This design was run with a modified .lib file in place of the original IHP SG13G2 PDK's. Gate delays, capacitances and power were changed (see the excerpt below), so these are not the results of the original IHP SG13G2. The PDK's .lef, .gds and wire RC files are unchanged.

**config.mk**
```make
export PLATFORM = ihp-sg13g2
export DESIGN_NAME = cva6_su_mem_arbiter
export DESIGN_NICKNAME = d
export VERILOG_FILES = /design/src/rtl/cva6_su_ctrl_pkg.sv /design/src/rtl/cva6_sat_counter.sv /design/src/rtl/cva6_su_mem_arbiter.sv
export SDC_FILE = /design/constraint.sdc
export NUM_CORES = 1
export LEC_CHECK = 0
export BUFFER_PORTS_ARGS = -buffer_cell sg13g2_buf_2
export CORE_AREA = 20 20 83 86
export DETAILED_ROUTE_END_ITERATION = 7
export DIE_AREA = 0 0 103 106
export GPL_ROUTABILITY_DRIVEN = 1
export HOLD_SLACK_MARGIN = 0.05
export LIB_FILES = /design/modified/sg13g2_stdcell_typ_1p20V_25C.lib
export PLACE_DENSITY_LB_ADDON = 0.1
export SYNTH_ARGS = -nofsm -noshare
export SYNTH_HDL_FRONTEND = slang
export SYNTH_SLANG_ARGS = --single-unit
```
**constraint.sdc**
```tcl
create_clock -name clk_i -period 1.2 [get_ports clk_i]
set_input_delay 0.06 -clock clk_i [delete_from_list [all_inputs] [get_ports clk_i]]
set_output_delay 0.06 -clock clk_i [all_outputs]
set_load 0.02 [all_outputs]
```
**src/rtl/cva6_su_ctrl_pkg.sv**
```systemverilog
// Shared types and constants for the store-unit memory arbiter.
package cva6_su_ctrl_pkg;

  // Page-offset width used for store/load address matching.
  localparam int unsigned OFFSET_W = 12;

  // Default sizing of the arbiter.
  localparam int unsigned DEF_PEND_DEPTH   = 4;
  localparam int unsigned DEF_HI_WATER     = 3;
  localparam int unsigned DEF_STARVE_LIMIT = 8;

  // Memory-port scheduler states.
  typedef enum logic [2:0] {
    IDLE,
    ST_REQ,
    ST_WAIT,
    LD_REQ,
    LD_WAIT
  } arb_state_e;

  // Outcome of one arbitration decision.
  typedef enum logic [1:0] {
    WIN_NONE,
    WIN_STORE,
    WIN_LOAD
  } arb_win_e;

  // Arbitration rule evaluated while the port is idle.
  //   st_cand    : at least one committed store is waiting to drain
  //   ld_req     : a load is requesting the port
  //   page_match : the load offset hits a store in the store unit
  //   urgent     : stores must go first (high water mark or starvation)
  // A load that hits a store while nothing is committed is waiting on an
  // uncommitted store, so it is not eligible.
  function automatic arb_win_e arbitrate(input logic st_cand,
                                         input logic ld_req,
                                         input logic page_match,
                                         input logic urgent);
    logic ld_elig;
    ld_elig = ld_req && !(page_match && !st_cand);
    if (st_cand && (!ld_elig || urgent || (ld_req && page_match))) begin
      return WIN_STORE;
    end else if (ld_elig) begin
      return WIN_LOAD;
    end
    return WIN_NONE;
  endfunction

endpackage

```
**src/rtl/cva6_sat_counter.sv**
```systemverilog
// Saturating up-counter with synchronous clear; clear wins over increment.
module cva6_sat_counter #(
  parameter int unsigned WIDTH = 4,
  parameter int unsigned LIMIT = 8
) (
  input  logic             clk_i,
  input  logic             rst_ni,
  input  logic             inc_i,
  input  logic             clear_i,
  output logic [WIDTH-1:0] count_o,
  output logic             sat_o
);

  localparam logic [WIDTH-1:0] LIMIT_V = WIDTH'(LIMIT);

  logic [WIDTH-1:0] count_q;

  // Count up until the limit is reached, restart from zero on clear.
  always_ff @(posedge clk_i or negedge rst_ni) begin
    // NOTE: state is updated with non-blocking assignments so every flop in
    // the design samples pre-edge values regardless of block ordering.
    if (!rst_ni) begin
      count_q <= '0;
    end else if (clear_i) begin
      count_q <= '0;
    end else if (inc_i && (count_q < LIMIT_V)) begin
      count_q <= count_q + 1'b1;
    end
  end

  assign count_o = count_q;
  assign sat_o   = (count_q >= LIMIT_V);

endmodule

```
**src/rtl/cva6_su_mem_arbiter.sv**
```systemverilog
// Shares the single data-memory port between committed-store drain and
// load requests. One transaction is outstanding at a time; stores drain in
// commit order and each drain produces the store_mem_resp_o pulse.
module cva6_su_mem_arbiter
  import cva6_su_ctrl_pkg::*;
#(
  parameter int unsigned PEND_DEPTH   = DEF_PEND_DEPTH,
  parameter int unsigned HI_WATER     = DEF_HI_WATER,
  parameter int unsigned STARVE_LIMIT = DEF_STARVE_LIMIT,
  localparam int unsigned CNT_W       = $clog2(PEND_DEPTH + 1)
) (
  input  logic                clk_i,
  input  logic                rst_ni,
  input  logic                commit_i,
  input  logic                ld_req_i,
  input  logic [OFFSET_W-1:0] ld_offset_i,
  output logic [OFFSET_W-1:0] page_offset_o,
  input  logic                page_match_i,
  output logic                ld_gnt_o,
  output logic                ld_rvalid_o,
  output logic                mem_req_o,
  output logic                mem_we_o,
  input  logic                mem_gnt_i,
  input  logic                mem_rvalid_i,
  output logic                store_mem_resp_o,
  output logic [CNT_W-1:0]    pend_cnt_o,
  output logic                error_o
);

  localparam int unsigned      STV_W    = $clog2(STARVE_LIMIT + 1);
  localparam logic [CNT_W-1:0] PEND_MAX = CNT_W'(PEND_DEPTH);
  localparam logic [CNT_W-1:0] HI_W     = CNT_W'(HI_WATER);

  arb_state_e       state_q;
  logic             mem_req_q;
  logic             mem_we_q;
  logic [CNT_W-1:0] pend_cnt_q;
  logic             error_q;

  logic [STV_W-1:0] starve_cnt;
  logic             starved;

  logic             in_idle;
  logic             st_cand;
  logic             urgent;
  arb_win_e         win;
  logic             st_win;
  logic             ld_win;
  logic             drain;
  logic             pend_full;
  logic             overflow;
  logic             spurious_rvalid;

  // The store unit compares the load offset against its queue directly.
  assign page_offset_o = ld_offset_i;

  // Arbitration inputs; the decision only takes effect in IDLE.
  assign in_idle = (state_q == IDLE);
  assign st_cand = (pend_cnt_q != '0);
  assign urgent  = (pend_cnt_q >= HI_W) || starved;
  assign win     = arbitrate(st_cand, ld_req_i, page_match_i, urgent);
  assign st_win  = in_idle && (win == WIN_STORE);
  assign ld_win  = in_idle && (win == WIN_LOAD);

  // Handshake pulses are decoded from the current state and memory inputs.
  assign ld_gnt_o         = (state_q == LD_REQ)  && mem_gnt_i;
  assign ld_rvalid_o      = (state_q == LD_WAIT) && mem_rvalid_i;
  assign store_mem_resp_o = (state_q == ST_WAIT) && mem_rvalid_i;

  assign mem_req_o = mem_req_q;
  assign mem_we_o  = mem_we_q;

  // A response with nothing granted and waiting cannot belong to us.
  assign spurious_rvalid = mem_rvalid_i &&
                           ((state_q == IDLE) || (state_q == ST_REQ) || (state_q == LD_REQ));

  // Scheduler FSM; request and write-enable are registered with the state so
  // they leave the block glitch-free.
  always_ff @(posedge clk_i or negedge rst_ni) begin
    if (!rst_ni) begin
      state_q   <= IDLE;
      mem_req_q <= 1'b0;
      mem_we_q  <= 1'b0;
    end else begin
      case (state_q)
        IDLE: begin
          if (st_win) begin
            state_q   <= ST_REQ;
            mem_req_q <= 1'b1;
            mem_we_q  <= 1'b1;
          end else if (ld_win) begin
            state_q   <= LD_REQ;
            mem_req_q <= 1'b1;
            mem_we_q  <= 1'b0;
          end
        end
        ST_REQ: begin
          if (mem_gnt_i) begin
            state_q   <= ST_WAIT;
            mem_req_q <= 1'b0;
            mem_we_q  <= 1'b0;
          end
        end
        LD_REQ: begin
          if (mem_gnt_i) begin
            state_q   <= LD_WAIT;
            mem_req_q <= 1'b0;
            mem_we_q  <= 1'b0;
          end
        end
        ST_WAIT: begin
          if (mem_rvalid_i) begin
            state_q <= IDLE;
          end
        end
        LD_WAIT: begin
          if (mem_rvalid_i) begin
            state_q <= IDLE;
          end
        end
        default: begin
          state_q   <= IDLE;
          mem_req_q <= 1'b0;
          mem_we_q  <= 1'b0;
        end
      endcase
    end
  end

  // Pending-store bookkeeping: a commit into a full tracker is dropped.
  assign drain     = store_mem_resp_o;
  assign pend_full = (pend_cnt_q == PEND_MAX);
  assign overflow  = commit_i && !drain && pend_full;

  // Committed-but-undrained store count; commit and drain together cancel.
  always_ff @(posedge clk_i or negedge rst_ni) begin
    if (!rst_ni) begin
      pend_cnt_q <= '0;
    end else if (commit_i && !drain && !pend_full) begin
      pend_cnt_q <= pend_cnt_q + 1'b1;
    end else if (drain && !commit_i) begin
      pend_cnt_q <= pend_cnt_q - 1'b1;
    end
  end

  assign pend_cnt_o = pend_cnt_q;

  // Sticky error flag for tracker overflow and unexpected responses.
  always_ff @(posedge clk_i or negedge rst_ni) begin
    if (!rst_ni) begin
      error_q <= 1'b0;
    end else if (overflow || spurious_rvalid) begin
      error_q <= 1'b1;
    end
  end

  assign error_o = error_q;

  // Loads granted ahead of waiting stores; forces a store once saturated.
  cva6_sat_counter #(
    .WIDTH (STV_W),
    .LIMIT (STARVE_LIMIT)
  ) u_starve_cnt (
    .clk_i   (clk_i),
    .rst_ni  (rst_ni),
    .inc_i   (ld_win && st_cand),
    .clear_i (st_win),
    .count_o (starve_cnt),
    .sat_o   (starved)
  );

endmodule

```
**ihp-sg13g2_excerpts/config.mk**
```make
# Some lines of ihp-sg13g2/config.mk
# A value set with ?= is a default, which the design's own settings replace.
export DONT_USE_CELLS += \
sg13g2_lgcp_1 \
sg13g2_sighold \
sg13g2_slgcp_1 \
sg13g2_dfrbp_2
export IO_PLACER_V ?= Metal2
export IO_PLACER_H ?= Metal3
export MIN_ROUTING_LAYER    ?= Metal2
export MAX_ROUTING_LAYER    ?= Metal5
```
**ihp-sg13g2_excerpts/tech.lef**
```lef
# Some lines of ihp-sg13g2/lef/sg13g2_tech.lef
LAYER Metal2
  TYPE ROUTING ;
  DIRECTION VERTICAL ;
  PITCH 0.48 ;
  WIDTH 0.20 ;
END Metal2
LAYER Metal3
  TYPE ROUTING ;
  DIRECTION HORIZONTAL ;
  PITCH 0.42 ;
  WIDTH 0.20 ;
END Metal3
LAYER Metal4
  TYPE ROUTING ;
  DIRECTION VERTICAL ;
  PITCH 0.48 ;
  WIDTH 0.20 ;
END Metal4
LAYER Metal5
  TYPE ROUTING ;
  DIRECTION HORIZONTAL ;
  PITCH 0.42 ;
  WIDTH 0.20 ;
END Metal5
# Some lines of ihp-sg13g2/lef/sg13g2_stdcell.lef
SITE CoreSite
  CLASS CORE ;
  SIZE 0.48 BY 3.78 ;
END CoreSite
```
**ihp-sg13g2_excerpts/setRC.tcl**
```tcl
# Some lines of ihp-sg13g2/setRC.tcl
# Resistance in kohm and capacitance in pF, per um of wire. Final timing uses extracted values instead.
set_layer_rc -layer Metal2 -resistance 2.53519E-03 -capacitance 1.69121E-04
set_layer_rc -layer Metal3 -resistance 1.54329E-03 -capacitance 1.82832E-04
set_layer_rc -layer Metal4 -resistance 6.31424E-04 -capacitance 1.66454E-04
set_layer_rc -layer Metal5 -resistance 6.84051E-04 -capacitance 8.57431E-05
set_wire_rc -signal -resistance 2.07259E-03 -capacitance 1.73072E-04
set_wire_rc -clock -resistance 2.48603E-03 -capacitance 1.44812E-04
```
**ihp-sg13g2_excerpts/modified/cells.lib**
```liberty
/* modified .lib: these are not the original PDK's values */
/* An excerpt, not the whole library; the values are the modified ones that the flow read. Cells:
   for some kinds of gate, the type with the most instances after synthesis (run 1). Some cells of
   the worst setup path after synthesis (run 1) are included. Some of that path's arcs have their
   delay table, with only the index points near the path's slews and loads. Where several tables fit
   an arc's edges, the slowest sets its delay; tables that set no delay on this path are left out.
   The other tables are samples, cut to their first index points. Everything else is left out. */
/* /design/modified/sg13g2_stdcell_typ_1p20V_25C.lib (modified) */
library (sg13g2_stdcell_typ_1p20V_25C) {
  delay_model : table_lookup;
  capacitive_load_unit (1,pf);
  leakage_power_unit : "1pW";
  time_unit : "1ns";
  voltage_unit : "1V";
  nom_voltage : 1.2;
  power_lut_template (POWER_7x7ds1) {
    variable_1 : input_transition_time;
    variable_2 : total_output_net_capacitance;
  }
  lu_table_template (TIMING_DELAY_7x7ds1) {
    variable_1 : input_net_transition;
    variable_2 : total_output_net_capacitance;
  }
  power_lut_template (passive_POWER_7x1ds1) {
    variable_1 : input_transition_time;
  }
  cell (sg13g2_a21o_1) {
    area : 12.7008;
    pin (X) {
      direction : "output";
      function : "((A1*A2)+B1)";
      timing () {
        related_pin : "A2";
        timing_sense : positive_unate;
        timing_type : combinational;
        when : "!B1";
        cell_rise (TIMING_DELAY_7x7ds1) {
          index_1 ("0.0966, 0.174");
          index_2 ("0.001, 0.0234");
          values ( \
            "0.194553, 0.311721", \
            "0.234582, 0.353557" \
          );
        }
      }
    }
    pin (A1) {
      direction : "input";
      capacitance : 0.00244582;
      rise_capacitance : 0.00243898;
      fall_capacitance : 0.00245267;
    }
    pin (A2) {
      direction : "input";
      capacitance : 0.00252661;
      rise_capacitance : 0.00256625;
      fall_capacitance : 0.00248695;
    }
    pin (B1) {
      direction : "input";
      capacitance : 0.00236847;
      rise_capacitance : 0.00242636;
      fall_capacitance : 0.00231058;
    }
  }
  cell (sg13g2_a21oi_1) {
    area : 9.072;
    cell_leakage_power : 117.911;
    pin (Y) {
      direction : "output";
      function : "!((A1*A2)+B1)";
      internal_power () {
        related_pin : "B1";
        rise_power (POWER_7x7ds1) {
          index_1 ("0.0186, 0.0966, 0.174");
          index_2 ("0.001, 0.0234, 0.039");
          values ( \
            "0.00213864, 0.00256534, 0.00252598", \
            "0.00208195, 0.00232801, 0.00237381", \
            "0.00222881, 0.00225501, 0.00231175" \
          );
        }
      }
    }
    pin (A1) {
      direction : "input";
      capacitance : 0.00271253;
      rise_capacitance : 0.00268733;
      fall_capacitance : 0.00273773;
    }
    pin (A2) {
      direction : "input";
      capacitance : 0.00274454;
      rise_capacitance : 0.00278624;
      fall_capacitance : 0.00270284;
    }
    pin (B1) {
      direction : "input";
      capacitance : 0.00259046;
      rise_capacitance : 0.00265392;
      fall_capacitance : 0.00252701;
    }
  }
  cell (sg13g2_and2_1) {
    area : 9.072;
    cell_leakage_power : 149.995;
    pin (X) {
      direction : "output";
      function : "(A*B)";
      timing () {
        related_pin : "B";
        timing_sense : positive_unate;
        timing_type : combinational;
        cell_fall (TIMING_DELAY_7x7ds1) {
          index_1 ("0.0186, 0.0966");
          index_2 ("0.001, 0.0234, 0.039");
          values ( \
            "0.0559148, 0.107348, 0.139246", \
            "0.088603, 0.141065, 0.173095" \
          );
        }
      }
    }
    pin (A) {
      direction : "input";
      capacitance : 0.00254256;
      rise_capacitance : 0.00254437;
      fall_capacitance : 0.00254074;
    }
    pin (B) {
      direction : "input";
      capacitance : 0.00253612;
      rise_capacitance : 0.0025895;
      fall_capacitance : 0.00248274;
    }
  }
  cell (sg13g2_buf_1) {
    area : 7.2576;
    cell_leakage_power : 103.698;
    pin (X) {
      direction : "output";
      function : "A";
      internal_power () {
        related_pin : "A";
        rise_power (POWER_7x7ds1) {
          index_1 ("0.0186, 0.0966");
          index_2 ("0.001, 0.0234");
          values ( \
            "0.00548584, 0.00587944", \
            "0.00522533, 0.00554795" \
          );
        }
      }
    }
    pin (A) {
      direction : "input";
      capacitance : 0.00178808;
      rise_capacitance : 0.00181126;
      fall_capacitance : 0.0017649;
    }
  }
  cell (sg13g2_buf_8) {
    area : 23.5872;
    pin (X) {
      direction : "output";
      function : "A";
      timing () {
        related_pin : "A";
        timing_sense : positive_unate;
        timing_type : combinational;
        cell_fall (TIMING_DELAY_7x7ds1) {
          index_1 ("0.0966, 0.174, 0.3294");
          index_2 ("0.001, 0.1872");
          values ( \
            "0.159315, 0.265452", \
            "0.19865, 0.308228", \
            "0.255472, 0.372822" \
          );
        }
      }
    }
    pin (A) {
      direction : "input";
      capacitance : 0.00676697;
      rise_capacitance : 0.00687999;
      fall_capacitance : 0.00665395;
    }
  }
  cell (sg13g2_dfrbpq_1) {
    area : 48.9888;
    cell_leakage_power : 342.046;
    pin (Q) {
      direction : "output";
      function : "IQ";
      timing () {
        related_pin : "CLK";
        timing_sense : non_unate;
        timing_type : rising_edge;
        cell_fall (TIMING_DELAY_7x7ds1) {
          index_1 ("0.0186, 0.0966");
          index_2 ("0.001, 0.0234, 0.039, 0.0648");
          values ( \
            "0.182056, 0.246759, 0.287603, 0.355014", \
            "0.226435, 0.291287, 0.332292, 0.399667" \
          );
        }
      }
    }
    pin (CLK) {
      direction : "input";
      capacitance : 0.00252041;
      rise_capacitance : 0.00270211;
      fall_capacitance : 0.00230842;
      internal_power () {
        rise_power (passive_POWER_7x1ds1) {
          index_1 ("0.0186, 0.0966");
          values ( \
            "0.00916884, 0.00884821" \
          );
        }
      }
    }
    pin (D) {
      direction : "input";
      capacitance : 0.00129185;
      rise_capacitance : 0.00128267;
      fall_capacitance : 0.00130105;
    }
    pin (RESET_B) {
      direction : "input";
      capacitance : 0.00462886;
      rise_capacitance : 0.0046379;
      fall_capacitance : 0.00462133;
    }
    ff (IQ,IQN) {
      clear : "RESET_B'";
      clocked_on : "CLK";
      next_state : "D";
    }
  }
  cell (sg13g2_inv_1) {
    area : 5.4432;
    cell_leakage_power : 55.4428;
    pin (Y) {
      direction : "output";
      function : "!(A)";
      timing () {
        related_pin : "A";
        timing_sense : negative_unate;
        timing_type : combinational;
        cell_rise (TIMING_DELAY_7x7ds1) {
          index_1 ("0.0186, 0.0966, 0.174");
          index_2 ("0.001, 0.0234");
          values ( \
            "0.0246776, 0.101876", \
            "0.0478001, 0.152855", \
            "0.0593512, 0.193236" \
          );
        }
      }
    }
    pin (A) {
      direction : "input";
      capacitance : 0.00235131;
      rise_capacitance : 0.00239374;
      fall_capacitance : 0.00230888;
    }
  }
  cell (sg13g2_mux2_1) {
    area : 18.144;
    cell_leakage_power : 194.608;
    pin (X) {
      direction : "output";
      function : "(!S*A0)+(S*A1)";
      timing () {
        related_pin : "A0";
        timing_sense : positive_unate;
        timing_type : combinational;
        cell_rise (TIMING_DELAY_7x7ds1) {
          index_1 ("0.0186, 0.0966, 0.174");
          index_2 ("0.001, 0.0234");
          values ( \
            "0.0730967, 0.138437", \
            "0.105955, 0.171603", \
            "0.128315, 0.194789" \
          );
        }
      }
    }
    pin (A0) {
      direction : "input";
      capacitance : 0.00239127;
      rise_capacitance : 0.00242779;
      fall_capacitance : 0.00235475;
    }
    pin (A1) {
      direction : "input";
      capacitance : 0.00248076;
      rise_capacitance : 0.00251713;
      fall_capacitance : 0.0024444;
    }
    pin (S) {
      direction : "input";
      capacitance : 0.00434327;
      rise_capacitance : 0.00438307;
      fall_capacitance : 0.00430347;
    }
  }
  cell (sg13g2_nand2b_1) {
    area : 9.072;
    cell_leakage_power : 131.19;
    pin (Y) {
      direction : "output";
      function : "!(!A_N*B)";
      timing () {
        related_pin : "A_N";
        timing_sense : positive_unate;
        timing_type : combinational;
        cell_rise (TIMING_DELAY_7x7ds1) {
          index_1 ("0.0186, 0.0966, 0.174");
          index_2 ("0.001, 0.0234");
          values ( \
            "0.0713632, 0.161061", \
            "0.117054, 0.207534", \
            "0.145871, 0.237179" \
          );
        }
      }
    }
    pin (A_N) {
      direction : "input";
      capacitance : 0.00168163;
      rise_capacitance : 0.00170407;
      fall_capacitance : 0.0016592;
    }
    pin (B) {
      direction : "input";
      capacitance : 0.00226903;
      rise_capacitance : 0.00235778;
      fall_capacitance : 0.00218028;
    }
  }
  cell (sg13g2_nor2_1) {
    area : 7.2576;
    cell_leakage_power : 62.1926;
    pin (Y) {
      direction : "output";
      function : "!(A+B)";
      timing () {
        related_pin : "A";
        timing_sense : negative_unate;
        timing_type : combinational;
        cell_rise (TIMING_DELAY_7x7ds1) {
          index_1 ("0.0186, 0.0966");
          index_2 ("0.001, 0.0234");
          values ( \
            "0.0369142, 0.152167", \
            "0.0577373, 0.179555" \
          );
        }
      }
    }
    pin (A) {
      direction : "input";
      capacitance : 0.00246295;
      rise_capacitance : 0.00243987;
      fall_capacitance : 0.00248604;
    }
    pin (B) {
      direction : "input";
      capacitance : 0.00236444;
      rise_capacitance : 0.00242414;
      fall_capacitance : 0.00230473;
    }
  }
  cell (sg13g2_o21ai_1) {
    area : 9.072;
    cell_leakage_power : 120.308;
    pin (Y) {
      direction : "output";
      function : "!((A1+A2)*B1)";
      timing () {
        related_pin : "A2";
        timing_sense : negative_unate;
        timing_type : combinational;
        cell_rise (TIMING_DELAY_7x7ds1) {
          index_1 ("0.0186, 0.0966, 0.174");
          index_2 ("0.001, 0.0234");
          values ( \
            "0.0807076, 0.298582", \
            "0.121298, 0.347749", \
            "0.149788, 0.395777" \
          );
        }
      }
    }
    pin (A1) {
      direction : "input";
      capacitance : 0.00232637;
      rise_capacitance : 0.00239028;
      fall_capacitance : 0.00226245;
    }
    pin (A2) {
      direction : "input";
      capacitance : 0.00230501;
      rise_capacitance : 0.002434;
      fall_capacitance : 0.00217603;
    }
    pin (B1) {
      direction : "input";
      capacitance : 0.00221464;
      rise_capacitance : 0.00227674;
      fall_capacitance : 0.00215255;
    }
  }
  cell (sg13g2_or4_1) {
    area : 14.5152;
    cell_leakage_power : 117.904;
    pin (X) {
      direction : "output";
      function : "(A+B+C+D)";
      timing () {
        related_pin : "D";
        timing_sense : positive_unate;
        timing_type : combinational;
        cell_fall (TIMING_DELAY_7x7ds1) {
          index_1 ("0.0186, 0.0966");
          index_2 ("0.001, 0.0234, 0.039");
          values ( \
            "0.163232, 0.263829, 0.312429", \
            "0.193228, 0.294236, 0.342395" \
          );
        }
      }
    }
    pin (A) {
      direction : "input";
      capacitance : 0.00263961;
      rise_capacitance : 0.00265304;
      fall_capacitance : 0.00262617;
    }
    pin (B) {
      direction : "input";
      capacitance : 0.00254709;
      rise_capacitance : 0.0025829;
      fall_capacitance : 0.0025113;
    }
    pin (C) {
      direction : "input";
      capacitance : 0.00251368;
      rise_capacitance : 0.00256568;
      fall_capacitance : 0.00246169;
    }
    pin (D) {
      direction : "input";
      capacitance : 0.00242994;
      rise_capacitance : 0.0025363;
      fall_capacitance : 0.00232357;
    }
  }
  cell (sg13g2_xor2_1) {
    area : 14.5152;
    cell_leakage_power : 99.8012;
    pin (X) {
      direction : "output";
      function : "(A^B)";
      timing () {
        related_pin : "A";
        timing_sense : non_unate;
        timing_type : combinational;
        cell_rise (TIMING_DELAY_7x7ds1) {
          index_1 ("0.0186, 0.0966, 0.174");
          index_2 ("0.001, 0.0234, 0.039");
          values ( \
            "0.071646, 0.232614, 0.34286", \
            "0.106554, 0.272996, 0.383601", \
            "0.127917, 0.306989, 0.41852" \
          );
        }
      }
    }
    pin (A) {
      direction : "input";
      capacitance : 0.0042515;
      rise_capacitance : 0.0043021;
      fall_capacitance : 0.00420089;
    }
    pin (B) {
      direction : "input";
      capacitance : 0.00380035;
      rise_capacitance : 0.00386041;
      fall_capacitance : 0.00374029;
    }
  }
}
```
Results with the modified .lib:
Cells and area after synthesis (run 1), for the excerpt's cell types
- instances and area (cell ; number ; total area (µm²)):
    dfrbpq_1 ; 13 ; 636.9
    buf_1 ; 12 ; 87.1
    a21oi_1 ; 8 ; 72.6
    nor2_1 ; 8 ; 58.1
    o21ai_1 ; 7 ; 63.5
    nand2b_1 ; 6 ; 54.4
    and2_1 ; 5 ; 45.4
    inv_1 ; 5 ; 27.2
    mux2_1 ; 3 ; 54.4
    buf_8 ; 2 ; 47.2
    or4_1 ; 2 ; 29.0
    xor2_1 ; 2 ; 29.0
    a21o_1 ; 1 ; 12.7
    other types (16) ; 27 ; 304.7
    all cells ; 101 ; 1522.2

Cell delays on the worst setup path before layout (run 1)
Ideal clock, no wire load.
- kind: flip-flop to flip-flop
- clock arrival at the launching flip-flop: 0.0000 ns
- arcs (cell ; pins ; transitions ; slew at the input (ns) ; load (pF) ; cell delay (ns)):
    dfrbpq_1 ; CLK->Q ; rise->fall ; 0.0000 ; 0.0266 ; 0.2446
    buf_8 ; A->X ; fall->fall ; 0.1043 ; 0.0229 ; 0.1757
    and2_1 ; B->X ; fall->fall ; 0.0431 ; 0.0023 ; 0.0692
    or4_1 ; D->X ; fall->fall ; 0.0210 ; 0.0135 ; 0.2204
    o21ai_1 ; A2->Y ; fall->rise ; 0.0881 ; 0.0026 ; 0.1326
    a21o_1 ; A2->X ; rise->rise ; 0.0997 ; 0.0013 ; 0.1976
- data arrival time: 1.0403 ns
- data required time: 1.0566 ns
- setup slack: 0.0163 ns

Results with the modified .lib:
==> results of run 1 <==
==> cells by family (layout without fill, tap and decap cells) <==
logic type | count (synthesis) | in the layout
and+or+nand+nor | 41 | 41
xor gates and xnor gates | 3 | 3
AOI/OAI and AO/OA | 19 | 19
buffers and inverters | 22 | 44
muxes | 3 | 3
DFF | 13 | 13
==> cells in the mapped netlist <==
cell type,n,area [sq um]
xnor2_1,1,14.5
buf_2,1,9.07
buf_1,12,87.1
nor2b_1,2,18.1
and3_1,1,12.7
buf_4,2,29.0
and2_1,5,45.4
or4_1,2,29.0
a21oi_1,8,72.6
nor4_1,2,21.8
nand2b_1,6,54.4
mux2_1,3,54.4
or2_1,2,18.1
dfrbpq_1,13,637
nand4_1,2,21.8
nor2_1,8,58.1
nor4_2,1,21.8
nand3_1,2,18.1
nor3_2,1,16.3
inv_1,5,27.2
a21o_1,1,12.7
buf_8,2,47.2
a22oi_1,3,32.5
nand3b_1,1,12.7
o21ai_1,7,63.5
and4_1,1,14.5
nand2_1,4,29.0
xor2_1,2,29.0
nand2b_2,1,14.5
==> power by group <==
group / internal [mW] / total (mW) / switching [mW]
Sequential: 0.648 / 0.739 / 0.0906
Clock: 0.0499 / 0.139 / 0.0885
Combinational: 0.365 / 0.727 / 0.362
==> placed cells by master (no fill, tap or decap), types with 2 or more instances in the layout <==
cell	count
or2_1	2
buf_1	17
dfrbpq_2	3
nand4_1	2
o21ai_1	7
and2_1	5
buf_8	3
nor4_2	2
mux2_1	3
nand2_1	4
xor2_1	2
a21oi_1	7
nand3_1	2
or4_1	2
inv_1	5
buf_2	17
dfrbpq_1	10
nor2b_1	2
a22oi_1	3
nand2b_1	6
nor2_1	7
==> worst paths after layout <==
check	endpoint	startpoint	slack, ps
max	u_starve_cnt.count_o[3]	state_q[1]	50
min	state_q[0]	mem_gnt_i	80
min reg2reg	error_o	error_o	360
max in group asynchronous	u_starve_cnt.count_o[1]	rst_ni	210
min in group asynchronous	pend_cnt_o[0]	rst_ni	630
max reg2reg	u_starve_cnt.count_o[3]	state_q[1]	50
==> registers in the layout, summed over array words and instances (netlist names) <==
name	flops
u_starve_cnt.count_o	4
state_q	3
error_o	1
pend_cnt_o	3
mem_req_o	1
mem_we_o	1
==> area by class of cell <==
cell class	count	area (sq um)
inverter	5	29.0
clock buffer	3	27.2
timing repair buffer	35	337
fill	245	2030
clock inverter	1	5.44
multi-input combinational	66	706
sequential	13	642
==> repair_timing <==
item | 4_1_cts | 5_1_grt
setup buffers | 0 | 8
hold buffers | 1 | 0
pin swaps | 0 | 2
gates resized for setup | 3 | 9
hold endpoints to repair | 3 | 0
endpoints found under the setup margin | 2 | 6
==> worst max-delay path: stages (launching register included) <==
cell	delay [ps]
dfrbpq_2	280
buf_1	130
nor4_2	190
nand4_1	190
a21oi_1	200
==> per-layer routing <==
metal   GRT usage, %  routed length (um)  vias to the layer above
Metal5             0                   0                        -
Metal4         0.276                  78                        0
Metal3          6.12                1280                       23
Metal2          8.78                1410                      338
Metal1             -                   -                      384
==> metrics.txt, run 1 <==
vias in the first global route 750; Final Power 1.60 mW; clock latency on the worst-skew pair 290 ps; routed via count roughly 750; Placeable Area 0.00377 sq mm; Final min period 1150 ps; Clock Path Buffers 2; worst-case reg-to-reg path depth 4; # IOs 40; post-synthesis xor/xnor area fraction 2.86%; Detail Route Antenna Nets 0; status finished clean; pins over their fanout limit 0; vias per std cell 6.06; WP data required roughly 1300 ps; setup violators final 0; die height 106 um; Final Util 46.3%; simple-gate share of the synthesized area 26.7%; gr ovfl total 0; Post-Place Worst Slack 67.1 ps; global-route wire length before repair around 4.5 mm; Total Die Area 0.0109 sq mm; # diodes 0; sequential-to-total area share from yosys stat 41.8%; worst path arrival time ~1300 ps; drt pass-1 iters 4; nature of the critical path endpoint register; combinational family with the most area after synthesis simple AND/OR/NAND/NOR gates; clk root buf buf_2; post-route cell area 0.00175 sq mm; # Taps 0; Final Net Count 143; critical path startpoint category register; multiplexer share of the synthesized area under 10%; Yosys warning count 1; GP Congestion 0.480; Hold WC Path Type input pin to register; CTS Buf Count 3; total negative slack 0 ps; worst rel slew slack between 90% and 100%; PD cells 918 mW/mm^2; final hold slack just under 80 ps; Compound-Gate Fraction of Synth Area 11.9%; chip width 103 um; Leak ~140 nW; Setup CP Type register to register; actual slew at the worst max-slew pin 215 ps; Initial Util ~40%; IO buf count 15; number of DRC markers in iteration 0 69; Fin. Hold Viols 0; htree depth 1; dpl cell area 0.00157 sq mm; final non-filler cell total 123; Total Wirelength 2.77 mm; Setup Skew 15.3 ps; HPWL after detailed placement 2.08 mm; CTS tree done; Clk pin slew, worst setup/hold paths 130 ps; clk sinks 13; Synth cell types 29; WL per Instance 22.6 um; maximum clock frequency 867 MHz; Layout Area Growth over Synthesis 14.8%; Cell Rows 16; share of cells above drive strength 1 25.2%; Peak VDD IR between 8 and 9 mV; GRT Total Usage 3.69%; Crit Path Max Fanout 6; final max-slew violation count 0; Syn Nets 120; cell area after synthesis 0.00152 sq mm; Worst Hold Path Cells 3; PnR worst setup slack 46.0 ps; post-placement cell count between 100 and 150; Residual DRC 0; Post-Synthesis Cells 101; initial antenna violation count 0; largest net degree at the start of global routing 9; Synth Area per Inst 15.1 sq um; max_cap viols 0; register bit total from synthesis 13; crit share post-route a little over nine tenths
(Power assumes the default switching activity.)
==> run 2: changes to the inputs <==
clock period = 0.95 ns   (was 1.2 ns; I/O delays follow)
Results with the modified .lib:
==> metrics.txt, run 2 (synthesized netlist as in run 1, its figures left out) <==
commonest non-fill, non-tap cell in the layout buf_1; HPWL after detailed placement 2.28 mm; unrepaired setup endpoints after global routing yes; Initial Util 40.3%; multi-input combinational cell area around 740 sq um; worst r2r dst u_starve_cnt.count_o[3]; Reg-to-Reg Start state_q[1]; maximum clock frequency around 850 MHz; GP Congestion 0.470; PnR worst setup slack -231 ps; vias in the first global route 826; Detail Route Antenna Nets 0; status complete, but fails checks; gr ovfl total 0; pins over their fanout limit 0; htree depth 1; r2r setup slk -230 ps; initial antenna violation count 0; routed via count between 800 and 900; Max stage delay on crit path 270 ps; CTS Buf Count 3; IO buf count 15; worst-case reg-to-reg path depth 4; die height about 110 um; Hold WC Path Type input pin to asynchronous set/reset pin; Placeable Area 0.00377 sq mm; max_cap viols 0; actual slew at the worst max-slew pin 206 ps; CTS tree done; Critical Path Start state_q[1]; Peak VDD IR roughly 6.5 mV; drt pass-1 iters 2; nature of the critical path endpoint register; wire length on Metal2 1.97 mm; global-route wire length before repair 4.96 mm; WL per Instance 22.9 um; Final Power between 2 and 3 mW; Post-Place Worst Slack -162 ps; crit share post-route 124%; Cell Rows 16; chip width 103 um; clk root buf buf_2; dpl cell area 0.00168 sq mm; WP data required 1090 ps; crit path buf inv count 1; vias per std cell 5.78; crit-path cells buf_2 > nor4_2 > nand4_1 > a21oi_1; # Taps 0; Total Wirelength 3.40 mm; post-route cell area 0.00221 sq mm; largest net degree at the start of global routing 8; Final min period roughly 1200 ps; Fin. Hold Viols 0; failing checks setup timing; PD cells 1230 mW/mm^2; worst rel slew slack 91.8%; # diodes 0; total negative slack -2550 ps; filler instances just over 200; worst path arrival time 1320 ps; Crit Path Max Fanout 6; clock latency on the worst-skew pair 290 ps; Clk pin slew, worst setup/hold paths 120 ps; wire length on Metal4 76 um; Total Die Area 0.0109 sq mm; routed wl Metal3 1.35 mm; CP Depth 4; Final Net Count about 170; share of cells above drive strength 1 35.1%; CP top delay family simple AND/OR/NAND/NOR gates; most frequent cells in the layout buf_1 (32), buf_2 (17), buf_8 (11); Leak approximately 120 nW; final max-slew violation count 0; Clock Path Buffers 2; max FFs per register 4; # IOs 40; Post-CTS Hold Fix Bufs 0; Slowest-stage cell, CP dfrbpq_2; Setup Skew 6.08 ps; setup violators final 17; GRT Total Usage 4.18%; critical path startpoint category register; Setup CP Type register to register; register area ~650 sq um; Residual DRC 0; Layout Area Growth over Synthesis 45.1%; number of DRC markers in iteration 0 44; clk sinks 13; CP Capture Point u_starve_cnt.count_o[3]
[run 2: worst min path at each step]
stage | start | slack, ps | to | cells past startpoint
2_1_floorplan | rst_ni | 160 | error_o | 0
3_3_place_gp | ld_offset_i[4] | 100 | page_offset_o[4] | 0
3_5_place_dp | ld_offset_i[4] | 100 | page_offset_o[4] | 0
4_1_cts | rst_ni | 70 | u_starve_cnt.count_o[2] | 1
5_1_grt | rst_ni | 60 | u_starve_cnt.count_o[2] | 1
6_report | rst_ni | 80 | u_starve_cnt.count_o[2] | 1
[run 2: stage by stage]
step / instances / util (%) / hold slack, ps
global placement: 123 / 44.6 / 95.1
global route: 148 / 58.5 / 60.7
finish: 148 / 58.5 / 80.9
detailed placement: 123 / 44.6 / 95.1
CTS: 136 / 51.4 / 65.4
floorplan: 101 / - / 162
[run 2: report_power, final]
group,total (mW),internal (mW),switching [mW]
logic,1.62,0.967,0.651
registers,0.925,0.828,0.0973
clock network,0.177,0.0632,0.113
[run 2: timing repair]
action | CTS | global route
setup buffers | 9 | 13
endpoints found under the setup margin | 18 | 19
pin swaps | 12 | 17
gates resized for setup | 25 | 19
[run 2: layout make-up]
cell class              instances  area share, %
clock inverters                 1          0.247
multi-input cells              66           33.5
repair buffers                 60           34.2
clock buffers                   3           1.23
flip-flops and latches         13           29.3
inverters                       5           1.48
[run 2: metal layers]
metal   up-vias  global-route usage [%]  share of wire [%]
Metal5        -                       0                  0
Metal4        0                   0.276                2.2
Metal3       18                    6.22                 40
Metal2      402                    11.0                 58
Metal1      436                       -                  -
==> run 3: changes to the inputs <==
--- a/config.mk
+++ b/config.mk
@@ -15,2 +15,3 @@
 export PLACE_DENSITY_LB_ADDON = 0.1
+export SKIP_CTS_REPAIR_TIMING = 1
 export SYNTH_ARGS = -nofsm -noshare
==> constraint.sdc (replaced) <==
create_clock -name clk_i -period 0.95 [get_ports clk_i]
set_input_delay 0.095 -clock clk_i [delete_from_list [all_inputs] [get_ports clk_i]]
set_output_delay 0.095 -clock clk_i [all_outputs]
set_load 0.02 [all_outputs]
Results with the modified .lib:
==> metrics.txt, run 3 (synthesized netlist as in run 1, its figures left out) <==
status complete, but fails checks; failing checks setup timing; crit path buf inv count 2; vias per std cell 5.66; maximum clock frequency 795 MHz; Clk pin slew, worst setup/hold paths about 140 ps; Final Net Count 174; clock latency on the worst-skew pair 310 ps; max FFs per register 4; Cell Rows 16; Total Die Area 0.0109 sq mm; Peak VDD IR 7.26 mV; PnR worst setup slack -308 ps; share of cells above drive strength 1 31.2%; Final min period 1260 ps; actual slew at the worst max-slew pin 217 ps; Detail Route Antenna Nets 0; htree depth 1; # diodes 0; IO buf count 15; unrepaired setup endpoints after global routing yes; chip width 103 um; total negative slack -3210 ps; worst rel slew slack 91.3%; vias in the first global route a little under 800; Fin. Hold Viols 0; Max stage delay on crit path approximately 310 ps; number of DRC markers in iteration 0 28; most frequent cells in the layout buf_1 (38), buf_2 (18), buf_8 (10); pins over their fanout limit 0; Setup Skew about 13 ps; Post-Place Worst Slack -177 ps; routed via count 871; Hold WC Path Type input pin to register; clk sinks 13; drt pass-1 iters 2; HPWL after detailed placement 2.25 mm; GP Congestion 0.471; setup violators final 18; max_cap viols 0; Total Wirelength about 3.3 mm; GRT Total Usage 3.94%; PD cells 1200 mW/mm^2; filler instances 203; clk root buf buf_2; Crit Path Max Fanout 6; multi-input combinational cell area 735 sq um; WP data required 1140 ps; global-route wire length before repair about 4.7 mm; Residual DRC 0; Layout Area Growth over Synthesis 44.9%; largest net degree at the start of global routing 9; worst path arrival time 1450 ps; # IOs 40; Placeable Area 0.00377 sq mm; Initial Util between 40% and 50%; die height 106 um; Leak 121 nW; crit-path cells buf_8 > nor4_2 > buf_1 > o21ai_1 > a21o_1; Setup CP Type register to register; CTS Buf Count 3; Clock Path Buffers 2; final max-slew violation count 0; commonest non-fill, non-tap cell in the layout buf_1; initial antenna violation count 0; CP top delay family buffers and inverters; nature of the critical path endpoint register; critical path startpoint category register; crit share post-route 132%; Final Util 58.5%; CTS tree done; Slowest-stage cell, CP dfrbpq_2; register area between 600 and 700 sq um; gr ovfl total 0; WL per Instance 21.7 um; # Taps 0
-- run 3: power by group --
part / total (mW) / switching, mW / internal [mW]
Combinational: 1.53 / 0.620 / 0.906
Clock: 0.193 / 0.130 / 0.0635
Sequential: 0.933 / 0.112 / 0.821
-- run 3: cell type report --
type	instances	share of cell area, %
Timing Repair Buffer	66	34.2
Multi-Input combinational cell	66	33.3
Sequential cell	13	29.2
Inverter	5	1.81
Clock buffer	3	1.23
Clock inverter	1	0.247
-- run 3: layer usage --
metal	part of all wire (%)	wire length (um)	GRT usage, %
Metal3	40	1320	5.63
Metal2	58	1950	10.6
Metal5	0	0	0
Metal4	1.9	64	0.368
-- run 3: stage by stage --
stage               cell area (sq um)  instances  power [mW]  hold slack, ps
finish                           2210        154        2.65             157
global route                     2210        154        2.83             134
CTS                              1760        133        2.06            54.8
detailed placement               1730        129        1.88             190
global placement                 1730        129        1.87             190
floorplan                        1550        101        1.59             209
-- run 3: final timing paths --
check                      startpoint                       to  slack (ps)  depth (start not counted)
max                        state_q[2]  u_starve_cnt.count_o[1]        -310                          5
min in group asynchronous      rst_ni               state_q[2]         250                          2
max reg2reg                state_q[2]  u_starve_cnt.count_o[1]        -310                          5
min reg2reg                   error_o                  error_o         370                          2
min                         mem_gnt_i               state_q[0]         160                          3
max in group asynchronous      rst_ni  u_starve_cnt.count_o[3]         200                          2
-- run 3: worst reg2reg max path: stages (launching register included) --
cell      delay, ps
dfrbpq_2        310
buf_8           150
nor4_2          220
buf_1           190
o21ai_1          70
a21o_1          190
